### src/rtl/uart_pkg.sv
// Shared UART definitions: FSM state encoding, default clock/line rates and the
// bit-period helper. Used by the transmitter and the upcoming receiver.
package uart_pkg;

    typedef enum logic [2:0] {
        ST_IDLE   = 3'd0,
        ST_START  = 3'd1,
        ST_DATA   = 3'd2,
        ST_PARITY = 3'd3,
        ST_STOP   = 3'd4
    } uart_state_e;

    localparam int unsigned DEFAULT_CLK_FREQ  = 50_000_000;
    localparam int unsigned DEFAULT_BAUD_RATE = 115_200;

    // Clock cycles per serial bit; callers must keep the result >= 2.
    function automatic int unsigned clks_per_bit(input int unsigned clk_freq,
                                                 input int unsigned baud_rate);
        return clk_freq / baud_rate;
    endfunction

endpackage

### src/rtl/uart_baud_gen.sv
// Bit-period counter: counts 0..CLKS_PER_BIT-1 and wraps, with a synchronous clear.
// Ports:
//   clk_i   clock
//   rst_ni  asynchronous active-low reset
//   clr_i   synchronous clear, holds the count at 0
//   cnt_o   current count within the bit period
//   tick_o  high during the last cycle of each bit period (count == CLKS_PER_BIT-1)
module uart_baud_gen
    import uart_pkg::*;
#(
    parameter int unsigned CLKS_PER_BIT = 4
) (
    input  logic                            clk_i,
    input  logic                            rst_ni,
    input  logic                            clr_i,
    output logic [$clog2(CLKS_PER_BIT)-1:0] cnt_o,
    output logic                            tick_o
);

    localparam int unsigned    CNT_W   = $clog2(CLKS_PER_BIT);
    localparam logic [CNT_W-1:0] CNT_MAX = CNT_W'(CLKS_PER_BIT - 1);

    logic [CNT_W-1:0] cnt_q, cnt_d;
    logic             tick_q;

    // Next count: wrap at the end of the bit period, or restart on clear.
    always_comb begin
        cnt_d = cnt_q + CNT_W'(1);
        if (clr_i || (cnt_q == CNT_MAX)) begin
            cnt_d = '0;
        end
    end

    // Tick is registered from the next count so it lines up with cnt_q == CNT_MAX.
    always_ff @(posedge clk_i or negedge rst_ni) begin
        if (!rst_ni) begin
            cnt_q  <= '0;
            tick_q <= 1'b0;
        end else begin
            cnt_q  <= cnt_d;
            tick_q <= (cnt_d == CNT_MAX);
        end
    end

    assign cnt_o  = cnt_q;
    assign tick_o = tick_q;

endmodule

### src/rtl/fifo_uart_tx.sv
// UART transmitter draining a first-word-fall-through FIFO in the read clock domain.
// Each popped word goes out as start bit, DATAWIDTH data bits LSB first, optional
// parity bit and STOP_BITS stop bits.
// Ports:
//   clk_rd        read-side clock
//   rrst_n        asynchronous active-low reset
//   I_enable      allow new frames to start
//   I_empty       FIFO empty flag
//   I_data_in     FIFO head word, valid while I_empty is low
//   O_rden        combinational one-cycle pop strobe
//   O_txd         serial line, idle high
//   O_busy        frame in progress
//   O_frame_done  one-cycle pulse on the last cycle of the final stop bit
module fifo_uart_tx
    import uart_pkg::*;
#(
    parameter int unsigned CLK_FREQ   = DEFAULT_CLK_FREQ,
    parameter int unsigned BAUD_RATE  = DEFAULT_BAUD_RATE,
    parameter int unsigned DATAWIDTH  = 8,
    parameter int unsigned PARITY_EN  = 0,
    parameter int unsigned PARITY_ODD = 0,
    parameter int unsigned STOP_BITS  = 1
) (
    input  logic                 clk_rd,
    input  logic                 rrst_n,
    input  logic                 I_enable,
    input  logic                 I_empty,
    input  logic [DATAWIDTH-1:0] I_data_in,
    output logic                 O_rden,
    output logic                 O_txd,
    output logic                 O_busy,
    output logic                 O_frame_done
);

    localparam int unsigned CLKS_PER_BIT = clks_per_bit(CLK_FREQ, BAUD_RATE);
    localparam int unsigned CNT_W        = $clog2(CLKS_PER_BIT);
    localparam int unsigned IDX_W        = (DATAWIDTH > 1) ? $clog2(DATAWIDTH) : 1;

    uart_state_e          state_q;
    logic [DATAWIDTH-1:0] shift_q;
    logic                 par_q;
    logic [IDX_W-1:0]     bit_idx_q;
    logic                 txd_q;
    logic                 busy_q;
    logic                 done_q;

    logic [CNT_W-1:0]     baud_cnt;
    logic                 baud_tick;
    logic                 baud_clr;
    logic                 last_stop;
    logic                 done_pre;

    // Counter parks at 0 while idle so the start bit always gets a full period.
    assign baud_clr = (state_q == ST_IDLE);

    uart_baud_gen #(
        .CLKS_PER_BIT(CLKS_PER_BIT)
    ) u_baud_gen (
        .clk_i (clk_rd),
        .rst_ni(rrst_n),
        .clr_i (baud_clr),
        .cnt_o (baud_cnt),
        .tick_o(baud_tick)
    );

    // Pop is suppressed while reset is held so an aborted frame never drains a word.
    assign O_rden = rrst_n & (state_q == ST_IDLE) & I_enable & ~I_empty;

    assign last_stop = (bit_idx_q == IDX_W'(STOP_BITS - 1));
    // One cycle early so the registered pulse lands on the final stop-bit cycle.
    assign done_pre  = (state_q == ST_STOP) && last_stop &&
                       (baud_cnt == CNT_W'(CLKS_PER_BIT - 2));

    // Frame sequencer, shift register and line driver.
    always_ff @(posedge clk_rd or negedge rrst_n) begin
        if (!rrst_n) begin
            state_q   <= ST_IDLE;
            shift_q   <= '0;
            par_q     <= 1'b0;
            bit_idx_q <= '0;
            txd_q     <= 1'b1;
            busy_q    <= 1'b0;
            done_q    <= 1'b0;
        end else begin
            done_q <= done_pre;
            if (O_rden) begin
                state_q   <= ST_START;
                shift_q   <= I_data_in;
                par_q     <= (^I_data_in) ^ 1'(PARITY_ODD);
                bit_idx_q <= '0;
                txd_q     <= 1'b0;
                busy_q    <= 1'b1;
            end else if (baud_tick) begin
                unique case (state_q)
                    ST_START: begin
                        state_q   <= ST_DATA;
                        bit_idx_q <= '0;
                        txd_q     <= shift_q[0];
                    end
                    ST_DATA: begin
                        if (bit_idx_q == IDX_W'(DATAWIDTH - 1)) begin
                            bit_idx_q <= '0;
                            if (PARITY_EN != 0) begin
                                state_q <= ST_PARITY;
                                txd_q   <= par_q;
                            end else begin
                                state_q <= ST_STOP;
                                txd_q   <= 1'b1;
                            end
                        end else begin
                            bit_idx_q <= bit_idx_q + IDX_W'(1);
                            shift_q   <= shift_q >> 1;
                            txd_q     <= shift_q[1];
                        end
                    end
                    ST_PARITY: begin
                        state_q   <= ST_STOP;
                        bit_idx_q <= '0;
                        txd_q     <= 1'b1;
                    end
                    ST_STOP: begin
                        if (last_stop) begin
                            state_q   <= ST_IDLE;
                            bit_idx_q <= '0;
                            busy_q    <= 1'b0;
                        end else begin
                            bit_idx_q <= bit_idx_q + IDX_W'(1);
                        end
                    end
                    default: ;
                endcase
            end
        end
    end

    assign O_txd        = txd_q;
    assign O_busy       = busy_q;
    assign O_frame_done = done_q;

endmodule
### config.mk
export PLATFORM = asap7
export DESIGN_NAME = fifo_uart_tx
export DESIGN_NICKNAME = d
export VERILOG_FILES = /design/src/rtl/uart_pkg.sv /design/src/rtl/uart_baud_gen.sv /design/src/rtl/fifo_uart_tx.sv
export SDC_FILE = /design/constraint.sdc
export NUM_CORES = 1
export LEC_CHECK = 0
export BUFFER_PORTS_ARGS = -buffer_cell BUFx2_ASAP7_75t_R
export CELL_PAD_IN_SITES_DETAIL_PLACEMENT = 0
export CELL_PAD_IN_SITES_GLOBAL_PLACEMENT = 1
export CORE_MARGIN = 1.5
export CORE_UTILIZATION = 52
export CORNER = TC
export DETAILED_ROUTE_END_ITERATION = 10
export HOLD_SLACK_MARGIN = 2.0
export PLACE_DENSITY_LB_ADDON = 0.1
export SETUP_SLACK_MARGIN = 15.0
export SLEW_MARGIN = 20
export SYNTH_ARGS = -nofsm -noshare
export SYNTH_HDL_FRONTEND = slang
export SYNTH_HIERARCHICAL = 1
export SYNTH_MINIMUM_KEEP_SIZE = 0
export SYNTH_SLANG_ARGS = --single-unit
### constraint.sdc
# times in ps, capacitances in fF
create_clock -name clk_rd -period 480 [get_ports clk_rd]
set_input_delay 24 -clock clk_rd [delete_from_list [all_inputs] [get_ports clk_rd]]
set_output_delay 24 -clock clk_rd [all_outputs]
set_load 2 [all_outputs]
### asap7_excerpts/config.mk
# Some lines of asap7/config.mk
# A value set with ?= is a default, which the design's own settings replace.
export DONT_USE_CELLS          = *x1p*_ASAP7* *xp*_ASAP7*
export DONT_USE_CELLS          += SDF* ICG*
export PLACE_DENSITY ?= 0.60
export MIN_ROUTING_LAYER       ?= M2
export MIN_CLK_ROUTING_LAYER   ?= M4
export MAX_ROUTING_LAYER       ?= M7
### asap7_excerpts/tech.lef
# Some lines of asap7/lef/asap7_tech_1x_201209.lef
LAYER M2
  TYPE ROUTING ;
  DIRECTION HORIZONTAL ;
  WIDTH 0.018 ;
  PITCH 0.045 0.036 ;
END M2
LAYER M3
  TYPE ROUTING ;
  DIRECTION VERTICAL ;
  PITCH 0.036 ;
  WIDTH 0.018 ;
END M3
LAYER M4
  TYPE ROUTING ;
  DIRECTION HORIZONTAL ;
  PITCH 0.048 ;
  WIDTH 0.024 ;
END M4
LAYER M5
  TYPE ROUTING ;
  DIRECTION VERTICAL ;
  PITCH 0.048 ;
  WIDTH 0.024 ;
END M5
LAYER M6
  TYPE ROUTING ;
  DIRECTION HORIZONTAL ;
  PITCH 0.064 ;
  WIDTH 0.032 ;
END M6
LAYER M7
  TYPE ROUTING ;
  DIRECTION VERTICAL ;
  PITCH 0.064 ;
  WIDTH 0.032 ;
  TYPE ROUTING ;
  DIRECTION VERTICAL ;
END M7
# Some lines of asap7/lef/asap7sc7p5t_28_R_1x_220121a.lef
SITE asap7sc7p5t
  CLASS CORE ;
  SIZE 0.054 BY 0.270 ;
END asap7sc7p5t
### asap7_excerpts/setRC.tcl
# Some lines of asap7/setRC.tcl
# kohm/um and fF/um, for estimates until the routed wires are extracted.
set_layer_rc -layer M2 -resistance 4.62311E-02 -capacitance 1.84542E-01
set_layer_rc -layer M3 -resistance 3.63251E-02 -capacitance 1.53955E-01
set_layer_rc -layer M4 -resistance 2.03083E-02 -capacitance 1.89434E-01
set_layer_rc -layer M5 -resistance 1.93005E-02 -capacitance 1.71593E-01
set_layer_rc -layer M6 -resistance 1.18619E-02 -capacitance 1.76146E-01
set_layer_rc -layer M7 -resistance 1.25311E-02 -capacitance 1.47030E-01
set_wire_rc -signal -resistance 3.23151E-02 -capacitance 1.73323E-01
set_wire_rc -clock -resistance 5.13971E-02 -capacitance 1.44549E-01
### asap7_excerpts/cells.lib
/* Excerpt of the cell library that the flow read, with its values unchanged. It holds, for a
   selection of cell families, the type with the most total area after synthesis (run 1). It also
   covers part of the worst setup path after layout (run 1). Delay tables are given for some arcs of
   that path, cut to the rows and columns near its slews and loads. All files have the units and
   conditions of the first. Everything else is left out. */
/* asap7/lib/NLDM/asap7sc7p5t_INVBUF_RVT_TT_nldm_220122.lib.gz */
library (asap7sc7p5t_INVBUF_RVT_TT_nldm_211120) {
  delay_model : table_lookup;
  capacitive_load_unit (1,ff);
  leakage_power_unit : "1pW";
  time_unit : "1ps";
  voltage_unit : "1V";
  input_threshold_pct_fall : 50;
  input_threshold_pct_rise : 50;
  nom_temperature : 25;
  nom_voltage : 0.7;
  output_threshold_pct_fall : 50;
  output_threshold_pct_rise : 50;
  slew_lower_threshold_pct_fall : 10;
  slew_lower_threshold_pct_rise : 10;
  slew_upper_threshold_pct_fall : 90;
  slew_upper_threshold_pct_rise : 90;
  operating_conditions (PVT_0P7V_25C) {
    process : 1;
    temperature : 25;
    voltage : 0.7;
  }
  lu_table_template (delay_template_7x7_x1) {
    variable_1 : input_net_transition;
    variable_2 : total_output_net_capacitance;
  }
  cell (BUFx2_ASAP7_75t_R) {
    area : 0.0729;
    pin (Y) {
      direction : output;
      function : "A";
      timing () {
        related_pin : "A";
        timing_sense : positive_unate;
        timing_type : combinational;
        cell_rise (delay_template_7x7_x1) {
          index_1 ("40, 80, 160");
          index_2 ("1.44, 2.88, 5.76");
          values ( \
            "27.6291, 31.04, 37.1229", \
            "34.9755, 38.488, 44.615", \
            "44.65, 48.4698, 54.6971" \
          );
        }
      }
    }
    pin (A) {
      direction : input;
      capacitance : 0.534279;
    }
  }
  cell (INVx1_ASAP7_75t_R) {
    area : 0.04374;
    leakage_power () {
      value : 51.1588;
    }
    pin (Y) {
      direction : output;
      function : "!A";
    }
    pin (A) {
      direction : input;
      capacitance : 0.619928;
    }
  }
  cell (INVx4_ASAP7_75t_R) {
    area : 0.08748;
    pin (Y) {
      direction : output;
      function : "!A";
      timing () {
        related_pin : "A";
        timing_sense : negative_unate;
        timing_type : combinational;
        cell_rise (delay_template_7x7_x1) {
          index_1 ("20, 40, 80");
          index_2 ("11.52, 23.04");
          values ( \
            "20.9625, 32.5006", \
            "28.0286, 40.0879", \
            "38.2356, 54.0581" \
          );
        }
      }
    }
    pin (A) {
      direction : input;
      capacitance : 2.33645;
    }
  }
}
/* asap7/lib/NLDM/asap7sc7p5t_OA_RVT_TT_nldm_211120.lib.gz */
library (asap7sc7p5t_OA_RVT_TT_nldm_211120) {
  cell (OA31x2_ASAP7_75t_R) {
    area : 0.2187;
    leakage_power () {
      value : 191.122;
    }
    pin (Y) {
      direction : output;
      function : "(A1 * B1) + (A2 * B1) + (A3 * B1)";
    }
    pin (A1) {
      direction : input;
      capacitance : 0.881756;
    }
    pin (A2) {
      direction : input;
      capacitance : 0.886317;
    }
    pin (A3) {
      direction : input;
      capacitance : 1.06364;
    }
    pin (B1) {
      direction : input;
      capacitance : 0.5018;
    }
  }
}
/* asap7/lib/NLDM/asap7sc7p5t_SEQ_RVT_TT_nldm_220123.lib */
library (asap7sc7p5t_SEQ_RVT_TT_nldm_220123) {
  lu_table_template (delay_template_7x7) {
    variable_1 : input_net_transition;
    variable_2 : total_output_net_capacitance;
  }
  cell (DFFASRHQNx1_ASAP7_75t_R) {
    area : 0.37908;
    leakage_power () {
      value : 288.555;
    }
    pin (QN) {
      direction : output;
      function : "IQN";
      timing () {
        related_pin : "CLK";
        timing_sense : non_unate;
        timing_type : rising_edge;
        cell_rise (delay_template_7x7) {
          index_1 ("40, 80, 160");
          index_2 ("5.76, 11.52");
          values ( \
            "89.7751, 114.05", \
            "97.6775, 121.97", \
            "108.414, 132.658" \
          );
        }
      }
    }
    pin (CLK) {
      direction : input;
      capacitance : 0.462899;
    }
    pin (D) {
      direction : input;
      capacitance : 0.561679;
    }
    pin (RESETN) {
      direction : input;
      capacitance : 0.73979;
    }
    pin (SETN) {
      direction : input;
      capacitance : 1.07945;
    }
    ff (IQN,IQNN) {
      clear : "!SETN";
      clocked_on : "CLK";
      next_state : "!D";
      preset : "!RESETN";
    }
  }
}
/* asap7/lib/NLDM/asap7sc7p5t_SIMPLE_RVT_TT_nldm_211120.lib.gz */
library (asap7sc7p5t_SIMPLE_RVT_TT_nldm_211120) {
  lu_table_template (delay_template_7x7_x1) {
    variable_1 : input_net_transition;
    variable_2 : total_output_net_capacitance;
  }
  cell (AND2x2_ASAP7_75t_R) {
    area : 0.08748;
    leakage_power () {
      value : 149.786;
    }
    pin (Y) {
      direction : output;
      function : "(A * B)";
    }
    pin (A) {
      direction : input;
      capacitance : 0.483326;
    }
    pin (B) {
      direction : input;
      capacitance : 0.526322;
    }
  }
  cell (NAND2x1_ASAP7_75t_R) {
    area : 0.08748;
    pin (Y) {
      direction : output;
      function : "(!A) + (!B)";
      timing () {
        related_pin : "A";
        timing_sense : negative_unate;
        timing_type : combinational;
        cell_fall (delay_template_7x7_x1) {
          index_1 ("80, 160");
          index_2 ("0.72, 1.44, 2.88");
          values ( \
            "16.2852, 20.5129, 27.1652", \
            "19.0939, 25.0875, 34.4201" \
          );
        }
      }
    }
    pin (A) {
      direction : input;
      capacitance : 0.990183;
    }
    pin (B) {
      direction : input;
      capacitance : 0.990331;
    }
  }
  cell (OR3x1_ASAP7_75t_R) {
    area : 0.08748;
    leakage_power () {
      value : 98.7865;
    }
    pin (Y) {
      direction : output;
      function : "(A) + (B) + (C)";
    }
    pin (A) {
      direction : input;
      capacitance : 0.591509;
    }
    pin (B) {
      direction : input;
      capacitance : 0.553062;
    }
    pin (C) {
      direction : input;
      capacitance : 0.553348;
    }
  }
  cell (OR4x2_ASAP7_75t_R) {
    area : 0.11664;
    pin (Y) {
      direction : output;
      function : "(A) + (B) + (C) + (D)";
      timing () {
        related_pin : "D";
        timing_sense : positive_unate;
        timing_type : combinational;
        cell_fall (delay_template_7x7_x1) {
          index_1 ("10, 20, 40");
          index_2 ("2.88, 5.76, 11.52");
          values ( \
            "51.2015, 58.6112, 70.5957", \
            "53.0483, 60.4721, 72.4576", \
            "56.423, 63.8221, 75.8434" \
          );
        }
      }
    }
    pin (A) {
      direction : input;
      capacitance : 0.594252;
    }
    pin (B) {
      direction : input;
      capacitance : 0.551577;
    }
    pin (C) {
      direction : input;
      capacitance : 0.548324;
    }
    pin (D) {
      direction : input;
      capacitance : 0.565738;
    }
  }
}
# Word level (Yosys, flattened, before mapping)
# Index checks and enable logic that the tools add are counted.
[totals]
regBits = 27
inputBits = 12
out_inout_bits = 4
elab_cells = 66
[op_classes]
addsub = 2
eq_ne = 11
n_mux = 23
bitwise_logic = 4
n_reduce_logical = 18
[op_table]
columns = ["cell", "count"]
rows = [
  ["$mux 8", 4],
  ["$eq 9x9->1 const B", 3],
  ["$mux 3", 8],
  ["$pmux 3 s4", 1],
  ["$add 9x1->9 const B", 1],
  ["$mux 9", 1],
  ["$pmux 3 s3", 1],
  ["$reduce_bool 2->1", 4],
  ["$reduce_bool 4->1", 2],
  ["$mux 1", 7],
  ["$eq 3x2->1 const B", 2],
  ["$eq 3x3->1 const B", 2],
  ["$logic_not 3->1", 2],
  ["$ne 3x3->1 const B", 2],
  ["$reduce_and 3->1", 2],
  ["$reduce_bool 5->1", 1],
  ["$reduce_and 2->1", 2],
  ["$reduce_and 4->1", 1],
  ["$add 3x1->3 const B", 1],
  ["$and 1x1->1", 3],
  ["$eq 3x1->1 const B", 1],
  ["$pmux 1 s3", 1],
  ["$logic_and 1x1->1", 2],
  ["$ne 2x2->1 const B", 1],
  ["3 further kinds", 3],
]

# Longest topological paths before layout
# Gate-level depths: netlist (run 1).
[logic_depth]
word_depth = 6
ltp_mapped = 7
depth_no_buf = 5

# Cells and area by module
# Netlist (run 1), hierarchy kept.
[modules_own_cells]
columns = ["module", "instances", "cells_each", "area_per_inst_um2", "seq_area_each_um2"]
rows = [
  ["fifo_uart_tx", 1, 132, 18.065, 6.444],
  ["uart_baud_gen", 1, 58, 8.354, 3.791],
]

# Worst setup path before layout (run 1)
# No wires, ideal clock.
[synth_path]
path_kind = "register -> register"
start = "register state_q[2]"
end = "register u_baud_gen.tick_q (netlist: u_baud_gen/tick_o)"
setup_time_ps = 24.7
arrival_ps = 239.3
required_ps = 455.3
path_slack_ps = 215.9
stages_incl_launch_ff = 6
n_path_buf = 1
synth_period_minus_slack_ps = 264.1
cell_sequence = "DFFASRHQNx1 BUFx2 AND3x1 INVx1 AND4x1 AND5x1"
[synth_between]
elab_chain_len = 4
[synth_lines]
columns = ["item", "line", "rtl"]
rows = [
  ["from (decl)", "fifo_uart_tx.sv:39", "uart_state_e state_q;"],
  ["from (signal assigned)", "fifo_uart_tx.sv:77", "state_q <= ST_IDLE;"],
  ["from (signal assigned)", "fifo_uart_tx.sv:87", "state_q <= ST_START;"],
  ["from (signal assigned)", "fifo_uart_tx.sv:96", "state_q <= ST_DATA;"],
  ["$logic_not 3->1", "fifo_uart_tx.sv:54", "assign baud_clr = (state_q == ST_IDLE);"],
  ["via baud_clr", "fifo_uart_tx.sv:49", "logic baud_clr;"],
  ["$logic_or 1x1->1", "uart_baud_gen.sv:29", "if (clr_i || (cnt_q == CNT_MAX)) begin"],
  ["$mux 9", "uart_baud_gen.sv:29", ""],
  ["$eq 9x9->1", "uart_baud_gen.sv:41", "tick_q <= (cnt_d == CNT_MAX);"],
  ["to (signal assigned)", "uart_baud_gen.sv:41", ""],
  ["to (decl)", "uart_baud_gen.sv:24", "logic tick_q;"],
]
# The timed path passes the listed nets, and every way through them passes these cells.
# A chain may end at the register's enable or synchronous reset.

# Worst setup path in the final report (run 1)
[layout_path]
start = "register state_q[2]"
end = "output port O_rden"
[layout_between]
elab_chain_len = 4
[layout_lines]
columns = ["item", "line", "rtl"]
rows = [
  ["$logic_not 3->1", "fifo_uart_tx.sv:67", "assign O_rden = rrst_n & (state_q == ST_IDLE) & I_enable & ~I_empty;"],
  ["$and 1x1->1 (3 in a row)", "fifo_uart_tx.sv:67", ""],
  ["to (decl)", "fifo_uart_tx.sv:29", "output logic O_rden,"],
]
# No other way between the ends.

# The excerpt's cells in the synthesized netlist (run 1)
[synth_cells_by_type]
columns = ["cell", "count", "area_um2"]
rows = [
  ["DFFASRHQNx1", 27, 10.235],
  ["OA31x2", 7, 1.531],
  ["INVx1", 33, 1.443],
  ["AND2x2", 16, 1.400],
  ["OR3x1", 15, 1.312],
  ["NAND2x1", 5, 0.437],
  ["OR4x2", 2, 0.233],
  ["BUFx2", 3, 0.219],
  ["INVx4", 1, 0.087],
  ["other types (33)", 81, 9.521],
  ["total", 190, 26.419],
]

# Slew, load and delay along the final worst setup path (run 1)
# Loads are pin plus wire capacitance. Wire resistance can move a delay away from a plain table lookup.
[layout_path_start]
path_kind = "register -> output"
launch_clock_arrival_ps = 52.3
[layout_arcs]
columns = ["cell", "arc", "edges", "input_wire_delay_ps", "input_slew_ps", "fanout", "load_fF", "arc_delay_ps"]
rows = [
  ["DFFASRHQNx1", "CLK -> QN", "rise -> rise", 0.0, 48.3, 13, 10.71, 111.8],
  ["NAND2x1", "A -> Y", "rise -> fall", 1.2, 109.2, 2, 1.25, 20.9],
  ["OR4x2", "D -> Y", "fall -> fall", 0.1, 23.2, 13, 11.39, 72.3],
  ["INVx4", "A -> Y", "fall -> rise", 0.6, 53.2, 21, 15.11, 34.7],
  ["BUFx2", "A -> Y", "rise -> rise", 2.5, 47.3, 1, 2.27, 30.8],
]
[layout_path_end]
arrival_ps = 327.4
required_ps = 456.0
path_slack_ps = 128.6

==> flow_summary_export.csv, run 1 <==
group,metric,value,unit
sta,finalSetupViolCount,0,
critical_path,path_class,"register to output pin",
die,fp.dieArea,102.6,µm²
clock_tree,cts_sinks,27,
min_path,hold_depth,3,
pwr,internal_power,51.25,µW
finish,final_nets,243,
clock_tree,clk_pin_slew_worst_paths,48,ps
clock_tree,clk_latency,53,ps
global_routing,grt_pass1_vias,1642,
clock_tree,cts_tree,"done",
pwr,leakage,0.02481,µW
min_path,min_from,"I_data_in[1]",
critical_path,timing.rr.start,"state_q[2]$_DFFE_PN0P_",
clock_tree,cts_max_path_buffers,2,
critical_path,rr_endpoint,"shift_q[7]$_DFFE_PN0P_",
clock_tree,h-tree-depth,1,
die,die_w,10.13,µm
placement,dp_hpwl,354.1,µm
finish,antenna_cells,0,
clock_tree,hold_buffers,3,
min_path,min_path_type,"primary input to register",
sta,finClkSkew,5.707,ps
route,wire_per_inst,1.650,µm
die,dieHeight,10.13,µm
global_routing,grt_first_pass_wirelength,777,µm
synthesis,synth_area_per_cell,0.1390,µm²
synthesis,yosys-top-cells-area,"DFFASRHQNx1 (39%), OA31x2 (5.8%), INVx1 (5.5%)",
die,num_rows,25,
route,num_vias,1807,
sta,worst_pin_slew,109.2,ps
synthesis,async_flop_share,100.0,%
critical_path,worstPathRequired,456,ps
sta,setup_tns,0,ps
pwr,total_power,76.27,µW
critical_path,endpoint_kind,"output pin",
die,initial_utilization,55.33,%
synthesis,yosys_warnings,33,
critical_path,startpoint_type,"register",
clock_tree,cts_repair_resize_count,0,
global_routing,grtUsageTotal,5.792,%
synthesis,synth_common_cells,"INVx1 (33), DFFASRHQNx1 (27), AND2x2 (16)",
synthesis,ys_seq_area_share,38.74,%
job,drv_cap,0,
die,fp.coreArea,47.75,µm²
clock_tree,cts_buffers,3,
status,status,"complete, no violations",
synthesis,ys_ff_latch,27,
pwr,p_per_area,2587,nW/µm²
route,drc,0,
sta,slew_violations,0,
synthesis,synth.top_cell.area_share,38.74,%
synthesis,synth.distinct_cells,42,
global_routing,grt_max_degree,28,
placement,numPortBuffers,15,
die,pin_count,16,
finish,drive_gt1_share,33.48,%
sta,slew_headroom,65.88,%
route,via_per_inst,6.454,
synthesis,synth_most_common_cell,"INVx1",
pwr,sw_frac_of_total,32.77,%
finish,syn_to_final_growth,11.59,%
clock_tree,cts_setup_buffers,0,
critical_path,arrival,327,ps
pwr,irDropWorstVdd,1260,µV
synthesis,netlist_instances,190,
clock_tree,clockRootBuffer,"BUFx2",
min_path,holdPathEnd,"shift_q[1]$_DFFE_PN0P_",
finish,fill_cells,258,
route,drt_iter0_markers,67,
sta,finalHoldViolCount,0,
critical_path,cp_max_fo,21,
sta,rsz0062_at_grt,"no",
sta,period_needed,351.4,ps
critical_path,r2r.worst_path.cells,5,
sta,fmax,2845,MHz
critical_path,regToRegSetupSlack,170,ps
synthesis,synth_area_leader_cell,"DFFASRHQNx1",
route,wl,462,µm
route,ant_nets,0,
global_routing,overflow,0,
synthesis,ys.flop_type,"DFFASRHQNx1",
pwr,switching_power,24.99,µW
placement,gp_congestion,0.5258,
route,firstDrtPassIters,3,
synthesis,syn-cell-area,26.42,µm²
pwr,p_clk_share,38.0,%
pwr,pwr-share-seq,54.6,%
pwr,combinationalPowerShare,7.3,%
sta,min_period_over_period,73.22,%
[final cells by class]
| cell class | instances | area [µm²] | area share, % |
|---|---|---|---|
| multi-input cells | 116 | 13.15 | 44.61 |
| flip-flops and latches | 27 | 10.24 | 34.72 |
| repair buffers | 22 | 1.618 | 5.490 |
| inverters | 34 | 1.531 | 5.193 |
| well taps | 50 | 1.458 | 4.946 |
| tie cells | 27 | 1.181 | 4.006 |
| clock buffers | 3 | 0.2187 | 0.7418 |
| clock inverters | 1 | 0.08748 | 0.2967 |
[critical path: stages, from the launching register on]
cell and delay [ps]:
DFFASRHQNx1 112, NAND2x1 21, OR4x2 72, INVx4 35, BUFx2 31
[worst max path at each step]
stage | start | cells after the start | slack [ps] | to
after global routing | state_q[2]$_DFFE_PN0P_ | 4 | 117 | O_rden
after CTS | state_q[2]$_DFFE_PN0P_ | 4 | 130 | O_rden
after global placement | state_q[2]$_DFFE_PN0P_ | 5 | 182 | shift_q[7]$_DFFE_PN0P_
final | state_q[2]$_DFFE_PN0P_ | 4 | 129 | O_rden
after detailed placement | state_q[2]$_DFFE_PN0P_ | 5 | 178 | shift_q[7]$_DFFE_PN0P_
after floorplan | state_q[2]$_DFFE_PN0P_ | 5 | 216 | u_baud_gen/tick_o$_DFF_PN0_
[sequential cells by signal, summed over array words and instances, names as in the netlist]
register	flops
u_baud_gen/cnt_o	9
O_txd	1
state_q	3
O_frame_done	1
bit_idx_q	3
shift_q	8
u_baud_gen/tick_o	1
O_busy	1
[cell usage in the layout (no fill, tap or decap), types with 5 or more instances in the layout]
cell type	synthesis	final
INVx1	33	33
DFFASRHQNx1	27	27
TIEHIx1	2	27
BUFx2	3	24
AND2x2	16	16
OR3x1	15	15
AND3x1	8	8
OA31x2	7	7
OR4x1	7	7
OAI21x1	6	6
AO21x1	6	6
NAND2x1	5	5
[metal layers]
layer / vias to the layer above / track usage, % / wire length, µm
M1: 703 / - / -
M2: 996 / 14.71 / 192
M3: 99 / 10.94 / 215
M4: 9 / 1.410 / 47
M5: 0 / 1.043 / 6
M6: 0 / 0 / 0
M7: - / 0 / 0
[power by group through the flow]
| stage | clock network [µW] | registers, µW | logic (µW) |
|---|---|---|---|
| finish | 29.0 | 41.7 | 5.59 |
| global route | 30.8 | 41.7 | 6.02 |
| CTS | 29.6 | 41.7 | 5.20 |
| detailed placement | 0 | 43.4 | 4.77 |
| global placement | 0 | 43.4 | 4.71 |
| floorplan | 0 | 43.4 | 1.57 |
[through the flow]
step                hold slack (ps)  cells  area [µm²]  utilization (%)  worst slack [ps]
detailed placement            50.17    270       28.74            60.18             177.6
global route                  3.162    280       29.48            61.74             117.1
global placement              50.30    270       28.74            60.18             181.8
floorplan                    -2.668    215       27.51                -             215.9
CTS                           2.623    277       29.26            61.28             130.4
finish                        4.203    280       29.48            61.74             128.6
[cells by family (layout without fill, tap and decap cells)]
logic type | after synthesis | count (layout) | share of synthesized area [%]
simple gates | 80 | 80 | 30.35
xor+xnor | 5 | 5 | 3.091
compound gates | 31 | 31 | 16.34
other cells | 2 | 27 | 0.3311
buf+inv | 45 | 60 | 11.15
flops | 27 | 27 | 38.74
Power figures use the tool's default switching activity.
==> inputs of run 2 (changes only) <==
- ABC_AREA: not set -> 1
- CORE_UTILIZATION: 52 -> 44
- clock period: 480 -> 320 ps (I/O delays scaled with it)
==> run 2 against run 1 <==
  * Synthesized area rose by 7.7%
  * Count of clock-buffer cells in the layout unchanged
  * Setup slack got worse by 100 ps
  * Global-route usage is 1.1 points lower
  * Combinational power grew to 50 times the previous value
  * First-iteration DRC count shrank 67%
  * Routed wire length fell by 4.5%
  * Synthesized cell count grew 10%
  * Final area rose by 12%
  * Die area up 19%
  * Largest cell class unchanged
==> flow_summary_export.csv, run 2 <==
group,metric,value,unit
synthesis,synth_area_per_cell,0.1361,µm²
synthesis,yosys-top-cells-area,"DFFASRHQNx1 (36%), NOR2x1 (8.3%), NAND2x1 (6.5%)",
critical_path,worstPathRequired,304,ps
global_routing,grt_pass1_vias,1630,
critical_path,path_buf_inv,2,
synthesis,netlist_instances,209,
placement,dp_hpwl,341.7,µm
placement,place_area,31.71,µm²
finish,syn_to_final_growth,15.99,%
sta,setup_tns,0,ps
critical_path,timing.rr.start,"state_q[2]$_DFFE_PN0P_",
die,num_rows,29,
route,wl,441,µm
global_routing,grt_use_m4,1.306,%
route,firstDrtPassIters,2,
critical_path,rr_endpoint,"shift_q[2]$_DFFE_PN0P_",
min_path,min_path_type,"primary input to register",
placement,numPortBuffers,15,
critical_path,cp.depth,4,
critical_path,regToRegSetupSlack,46,ps
clock_tree,cts_sinks,27,
finish,antenna_cells,0,
critical_path,endpoint_kind,"output pin",
clock_tree,cts_tree,"done",
status,status,"complete, no violations",
pwr,p_per_area,15380,nW/µm²
global_routing,overflow,0,
critical_path,path_cells,"NAND3x2, NOR2x2, BUFx3, BUFx2",
global_routing,grt_util_m3,8.897,%
critical_path,critical_path.max_stage_delay,95,ps
sta,finalSetupViolCount,0,
route,num_vias,1723,
route,wire_per_inst,1.374,µm
pwr,irDropWorstVdd,3090,µV
synthesis,synth.top_cell.area_share,35.98,%
critical_path,endpoint,"O_rden",
critical_path,critPathSlowestCell,"DFFASRHQNx1",
sta,min_period_over_period,91.84,%
synthesis,yosys_warnings,33,
global_routing,grt_first_pass_wirelength,764,µm
sta,finClkSkew,6.641,ps
critical_path,r2r.worst_path.cells,8,
route,drc,0,
critical_path,crit_family,"flip-flops",
pwr,leakage,0.02212,µW
synthesis,ys.flop_type,"DFFASRHQNx1",
clock_tree,cts_max_path_buffers,2,
route,wl_m3,210,µm
die,pin_count,16,
finish,largest_reg_flops,9,
finish,post-route-util,52.73,%
route,ant_nets,0,
finish,final_nets,276,
critical_path,cp_max_fo,19,
clock_tree,clk_pin_slew_worst_paths,52,ps
die,fp.coreArea,62.58,µm²
critical_path,path_class,"register to output pin",
clock_tree,cts_repair_resize_count,0,
clock_tree,clockRootBuffer,"BUFx2",
finish,drive_gt1_share,31.94,%
global_routing,busiest_layer,"M2",
finish,layout_commonest_cell,"INVx1",
finish,layout_common_cells,"INVx1 (31), BUFx2 (29), DFFASRHQNx1 (27), TIEHIx1 (27), NOR2x1 (27)",
die,initial_utilization,45.46,%
synthesis,synth_most_common_cell,"INVx1",
route,via_per_inst,5.368,
sta,holdWs,7.272,ps
synthesis,synth_common_cells,"INVx1 (31), DFFASRHQNx1 (27), NOR2x1 (27)",
sta,slew_violations,0,
critical_path,startpoint_type,"register",
sta,fmax,3403,MHz
clock_tree,clk_latency,55,ps
critical_path,crit_start,"state_q[1]$_DFFE_PN0P_",
synthesis,syn-cell-area,28.45,µm²
synthesis,ys_ff_latch,27,
finish,final_cell_area,32.99,µm²
synthesis,async_flop_share,100.0,%
sta,worst_pin_slew,84.29,ps
sta,period_needed,293.9,ps
clock_tree,cts_buffers,3,
synthesis,synth.distinct_cells,30,
die,dieHeight,11.04,µm
route,drt_iter0_markers,22,
route,wl_m2,197,µm
job,drv_cap,0,
critical_path,arrival,278,ps
die,fp.dieArea,121.9,µm²
global_routing,grt_max_degree,28,
global_routing,grtUsageTotal,4.712,%
sta,rsz0062_at_grt,"no",
die,die_w,11.04,µm
global_routing,grtUsagem2,11.50,%
clock_tree,h-tree-depth,1,
sta,slew_headroom,73.66,%
synthesis,ys_seq_area_share,35.98,%
route,wl_m4,25,µm
pwr,total_power,507.4,µW
placement,gp_congestion,0.5431,
sta,finalHoldViolCount,0,
synthesis,synth_area_leader_cell,"DFFASRHQNx1",
[run 2: cell families (layout without fill, tap and decap cells)]
kind of cell / count (synthesis) / in the layout / synth area share (%)
AO/OA/AOI/OAI: 30 / 30 / 11.84
XOR/XNOR: 8 / 8 / 4.613
buffers and inverters: 42 / 71 / 9.329
flip-flops: 27 / 27 / 35.98
other: 2 / 27 / 0.3075
AND/OR/NAND/NOR: 100 / 100 / 37.93
[run 2: area by class of cell]
type | instances | area [µm²]
inverter | 36 | 1.720
multi-input combinational | 138 | 15.47
tie | 27 | 1.181
timing repair buffer | 31 | 2.391
sequential | 27 | 10.24
clock inverter | 1 | 0.08748
tap | 58 | 1.691
fill | 361 | 29.58
clock buffer | 3 | 0.2187
[run 2: worst min path at each step]
| stage | cells past startpoint | from | endpoint | slack (ps) |
|---|---|---|---|---|
| global route | 5 | I_data_in[7] | shift_q[7]$_DFFE_PN0P_ | 6 |
| floorplan | 0 | rrst_n | O_txd$_DFFE_PN1P_ | -11 |
| finish | 5 | I_data_in[7] | shift_q[7]$_DFFE_PN0P_ | 7 |
| global placement | 3 | I_data_in[7] | shift_q[7]$_DFFE_PN0P_ | 40 |
| detailed placement | 3 | I_data_in[7] | shift_q[7]$_DFFE_PN0P_ | 40 |
| CTS | 5 | I_data_in[7] | shift_q[7]$_DFFE_PN0P_ | 5 |
[run 2: worst min-delay path: cells and delay by family]
kind,cells,cell delay [ps]
AO/OA/AOI/OAI,1,9
buffers and inverters,4,58
[run 2: report_power, final]
group / internal (µW) / switching, µW
clock network: 11.4 / 32.8
logic: 120 / 158
registers: 140 / 45.0
[run 2: what timing repair did]
item | in CTS | in global routing
endpoints found under the hold margin | 35 | 0
setup endpoints to repair | 1 | 0
setup buffers | 2 | 0
hold buffers | 11 | 0
[run 2: stage by stage]
| stage | setup WS (ps) | instances |
|---|---|---|
| floorplan | 63.55 | 234 |
| global placement | 39.84 | 304 |
| detailed placement | 37.16 | 304 |
| CTS | 24.00 | 321 |
| global route | 15.06 | 321 |
| finish | 26.12 | 321 |
[run 2: routing by layer]
layer | part of all wire (%) | vias up
M1 | - | 707
M2 | 45 | 956
M3 | 48 | 51
M4 | 5.7 | 9
M5 | 1.8 | 0
M6 | 0 | 0
M7 | 0 | -
==> inputs of run 3 (changes only) <==
- HOLD_SLACK_MARGIN: 2.0 -> 12.0
==> run 3 against run 2 <==
  * Routed wire length is 2.7% higher
  * Final cell count increased by 2.8%
  * Clock skew decreased by 0.44 ps
  * Combinational power grew 4%
  * Setup slack improved by 12 ps
  * Sequential share of layout area fell by 0.67 points
  * Sequential power barely moved
  * Critical path depth stayed put
  * Total power is 1.5% higher
==> flow_summary_export.csv, run 3 (synthesis gave the netlist of run 2 again) <==
group,metric,value,unit
die,dieHeight,11.04,µm
clock_tree,clk_pin_slew_worst_paths,52,ps
sta,finalHoldViolCount,0,
clock_tree,cts_max_path_buffers,2,
critical_path,crit_family,"flip-flops",
route,wl_m2,192,µm
critical_path,critical_path.max_stage_delay,83,ps
critical_path,worstPathRequired,304,ps
critical_path,path_cells,"NAND3x2, NOR2x2, BUFx3, BUFx2",
finish,fill_cells,367,
global_routing,grt_max_degree,28,
sta,finalSetupViolCount,0,
route,ant_nets,0,
finish,final_cell_area,33.72,µm²
route,drt_iter0_markers,18,
finish,layout_commonest_cell,"BUFx2",
route,drc,0,
critical_path,path_buf_inv,2,
sta,min_period_over_period,88.16,%
die,fp.dieArea,121.9,µm²
critical_path,critPathSlowestCell,"DFFASRHQNx1",
sta,worst_pin_slew,84.59,ps
clock_tree,h-tree-depth,1,
pwr,p_per_area,15270,nW/µm²
status,status,"complete, no violations",
sta,slew_headroom,73.57,%
global_routing,grtUsageTotal,4.803,%
critical_path,arrival,266,ps
job,drv_cap,0,
critical_path,startpoint_type,"register",
finish,regArea,10.24,µm²
route,firstDrtPassIters,2,
placement,gp_congestion,0.5431,
sta,period_needed,282.1,ps
route,wl_m4,28,µm
sta,rsz0062_at_grt,"no",
finish,final_nets,285,
clock_tree,cts_sinks,27,
pwr,total_power,515.1,µW
die,pin_count,16,
sta,slew_violations,0,
pwr,irDropWorstVdd,3143,µV
finish,layout_common_cells,"BUFx2 (37), INVx1 (31), DFFASRHQNx1 (27), TIEHIx1 (27), NOR2x1 (27)",
global_routing,grt_pass1_vias,1657,
finish,post-route-util,53.89,%
route,num_vias,1792,
min_path,min_path_type,"primary input to register",
clock_tree,cts_repair_resize_count,0,
die,initial_utilization,45.46,%
route,via_per_inst,5.430,
sta,setup_tns,0,ps
placement,dp_hpwl,341.7,µm
die,fp.coreArea,62.58,µm²
clock_tree,clk_latency,55,ps
die,num_rows,29,
critical_path,cp_max_fo,19,
sta,finClkSkew,6.197,ps
clock_tree,cts_tree,"done",
placement,place_area,31.71,µm²
critical_path,path_class,"register to output pin",
clock_tree,cts_buffers,3,
clock_tree,clockRootBuffer,"BUFx2",
finish,largest_reg_flops,9,
finish,drive_gt1_share,34.19,%
finish,multi_input_area,15.47,µm²
finish,syn_to_final_growth,18.55,%
critical_path,endpoint_kind,"output pin",
die,die_w,11.04,µm
pwr,leakage,0.02287,µW
route,wl_m3,223,µm
global_routing,grt_first_pass_wirelength,778,µm
route,wl,453,µm
global_routing,overflow,0,
placement,numPortBuffers,15,
sta,holdWs,12.08,ps
finish,antenna_cells,0,
route,wire_per_inst,1.373,µm
sta,fmax,3545,MHz
==> run 3: tightest hold or removal path: cells and delay by family <==
family                 cells  cell delay (ps)
buffers and inverters      2               26
AND/OR/NAND/NOR            3               47
==> run 3: power breakdown <==
| part | switching (µW) | leakage, µW | internal (µW) | total (µW) |
|---|---|---|---|---|
| Combinational | 163 | 0.0181 | 126 | 289 |
| Clock | 33.3 | 0.000307 | 11.4 | 44.7 |
| Sequential | 41.5 | 0.00445 | 140 | 182 |
==> run 3: layout make-up <==
type | count | share of cell area, %
sequential | 27 | 30.35
inverter | 36 | 5.102
tap | 58 | 5.015
clock inverter | 1 | 0.2594
timing repair buffer | 40 | 9.252
clock buffer | 3 | 0.6485
multi-input combinational | 138 | 45.87
tie | 27 | 3.502
==> run 3: worst paths after layout <==
path,startpoint,endpoint,slack (ps),cells after the start
worst max-delay path,state_q[2]$_DFFE_PN0P_,O_rden,38,4
worst min-delay path,I_enable,state_q[0]$_DFFE_PN0P_,12,5
worst max register to register,state_q[2]$_DFFE_PN0P_,shift_q[2]$_DFFE_PN0P_,47,8
worst min register to register,shift_q[7]$_DFFE_PN0P_,shift_q[7]$_DFFE_PN0P_,57,1
max in group asynchronous,rrst_n,O_txd$_DFFE_PN1P_,251,4
min in group asynchronous,rrst_n,u_baud_gen/cnt_o[6]$_DFF_PN0_,14,4
==> run 3: routing by layer <==
layer | up-vias | track usage (%) | part of all wire, %
M1 | 725 | - | -
M2 | 1006 | 11.58 | 42
M3 | 52 | 9.223 | 49
M4 | 9 | 1.306 | 6.2
M5 | 0 | 1.282 | 1.8
M6 | 0 | 0 | 0
M7 | - | 0 | 0
==> run 3: metrics by stage <==
| stage | cells | worst slack, ps |
|---|---|---|
| 3_5_place_dp | 304 | 37.16 |
| 3_3_place_gp | 304 | 39.84 |
| 6_report | 330 | 37.87 |
| 2_1_floorplan | 234 | 63.55 |
| 5_1_grt | 330 | 27.30 |
| 4_1_cts | 329 | 24.00 |
==> run 3: what timing repair did <==
item                                    CTS  global route
hold endpoints to repair                 35             0
endpoints found under the setup margin    1             1
hold buffers                             19             0
gates cloned                              0             0
setup buffers                             2             1
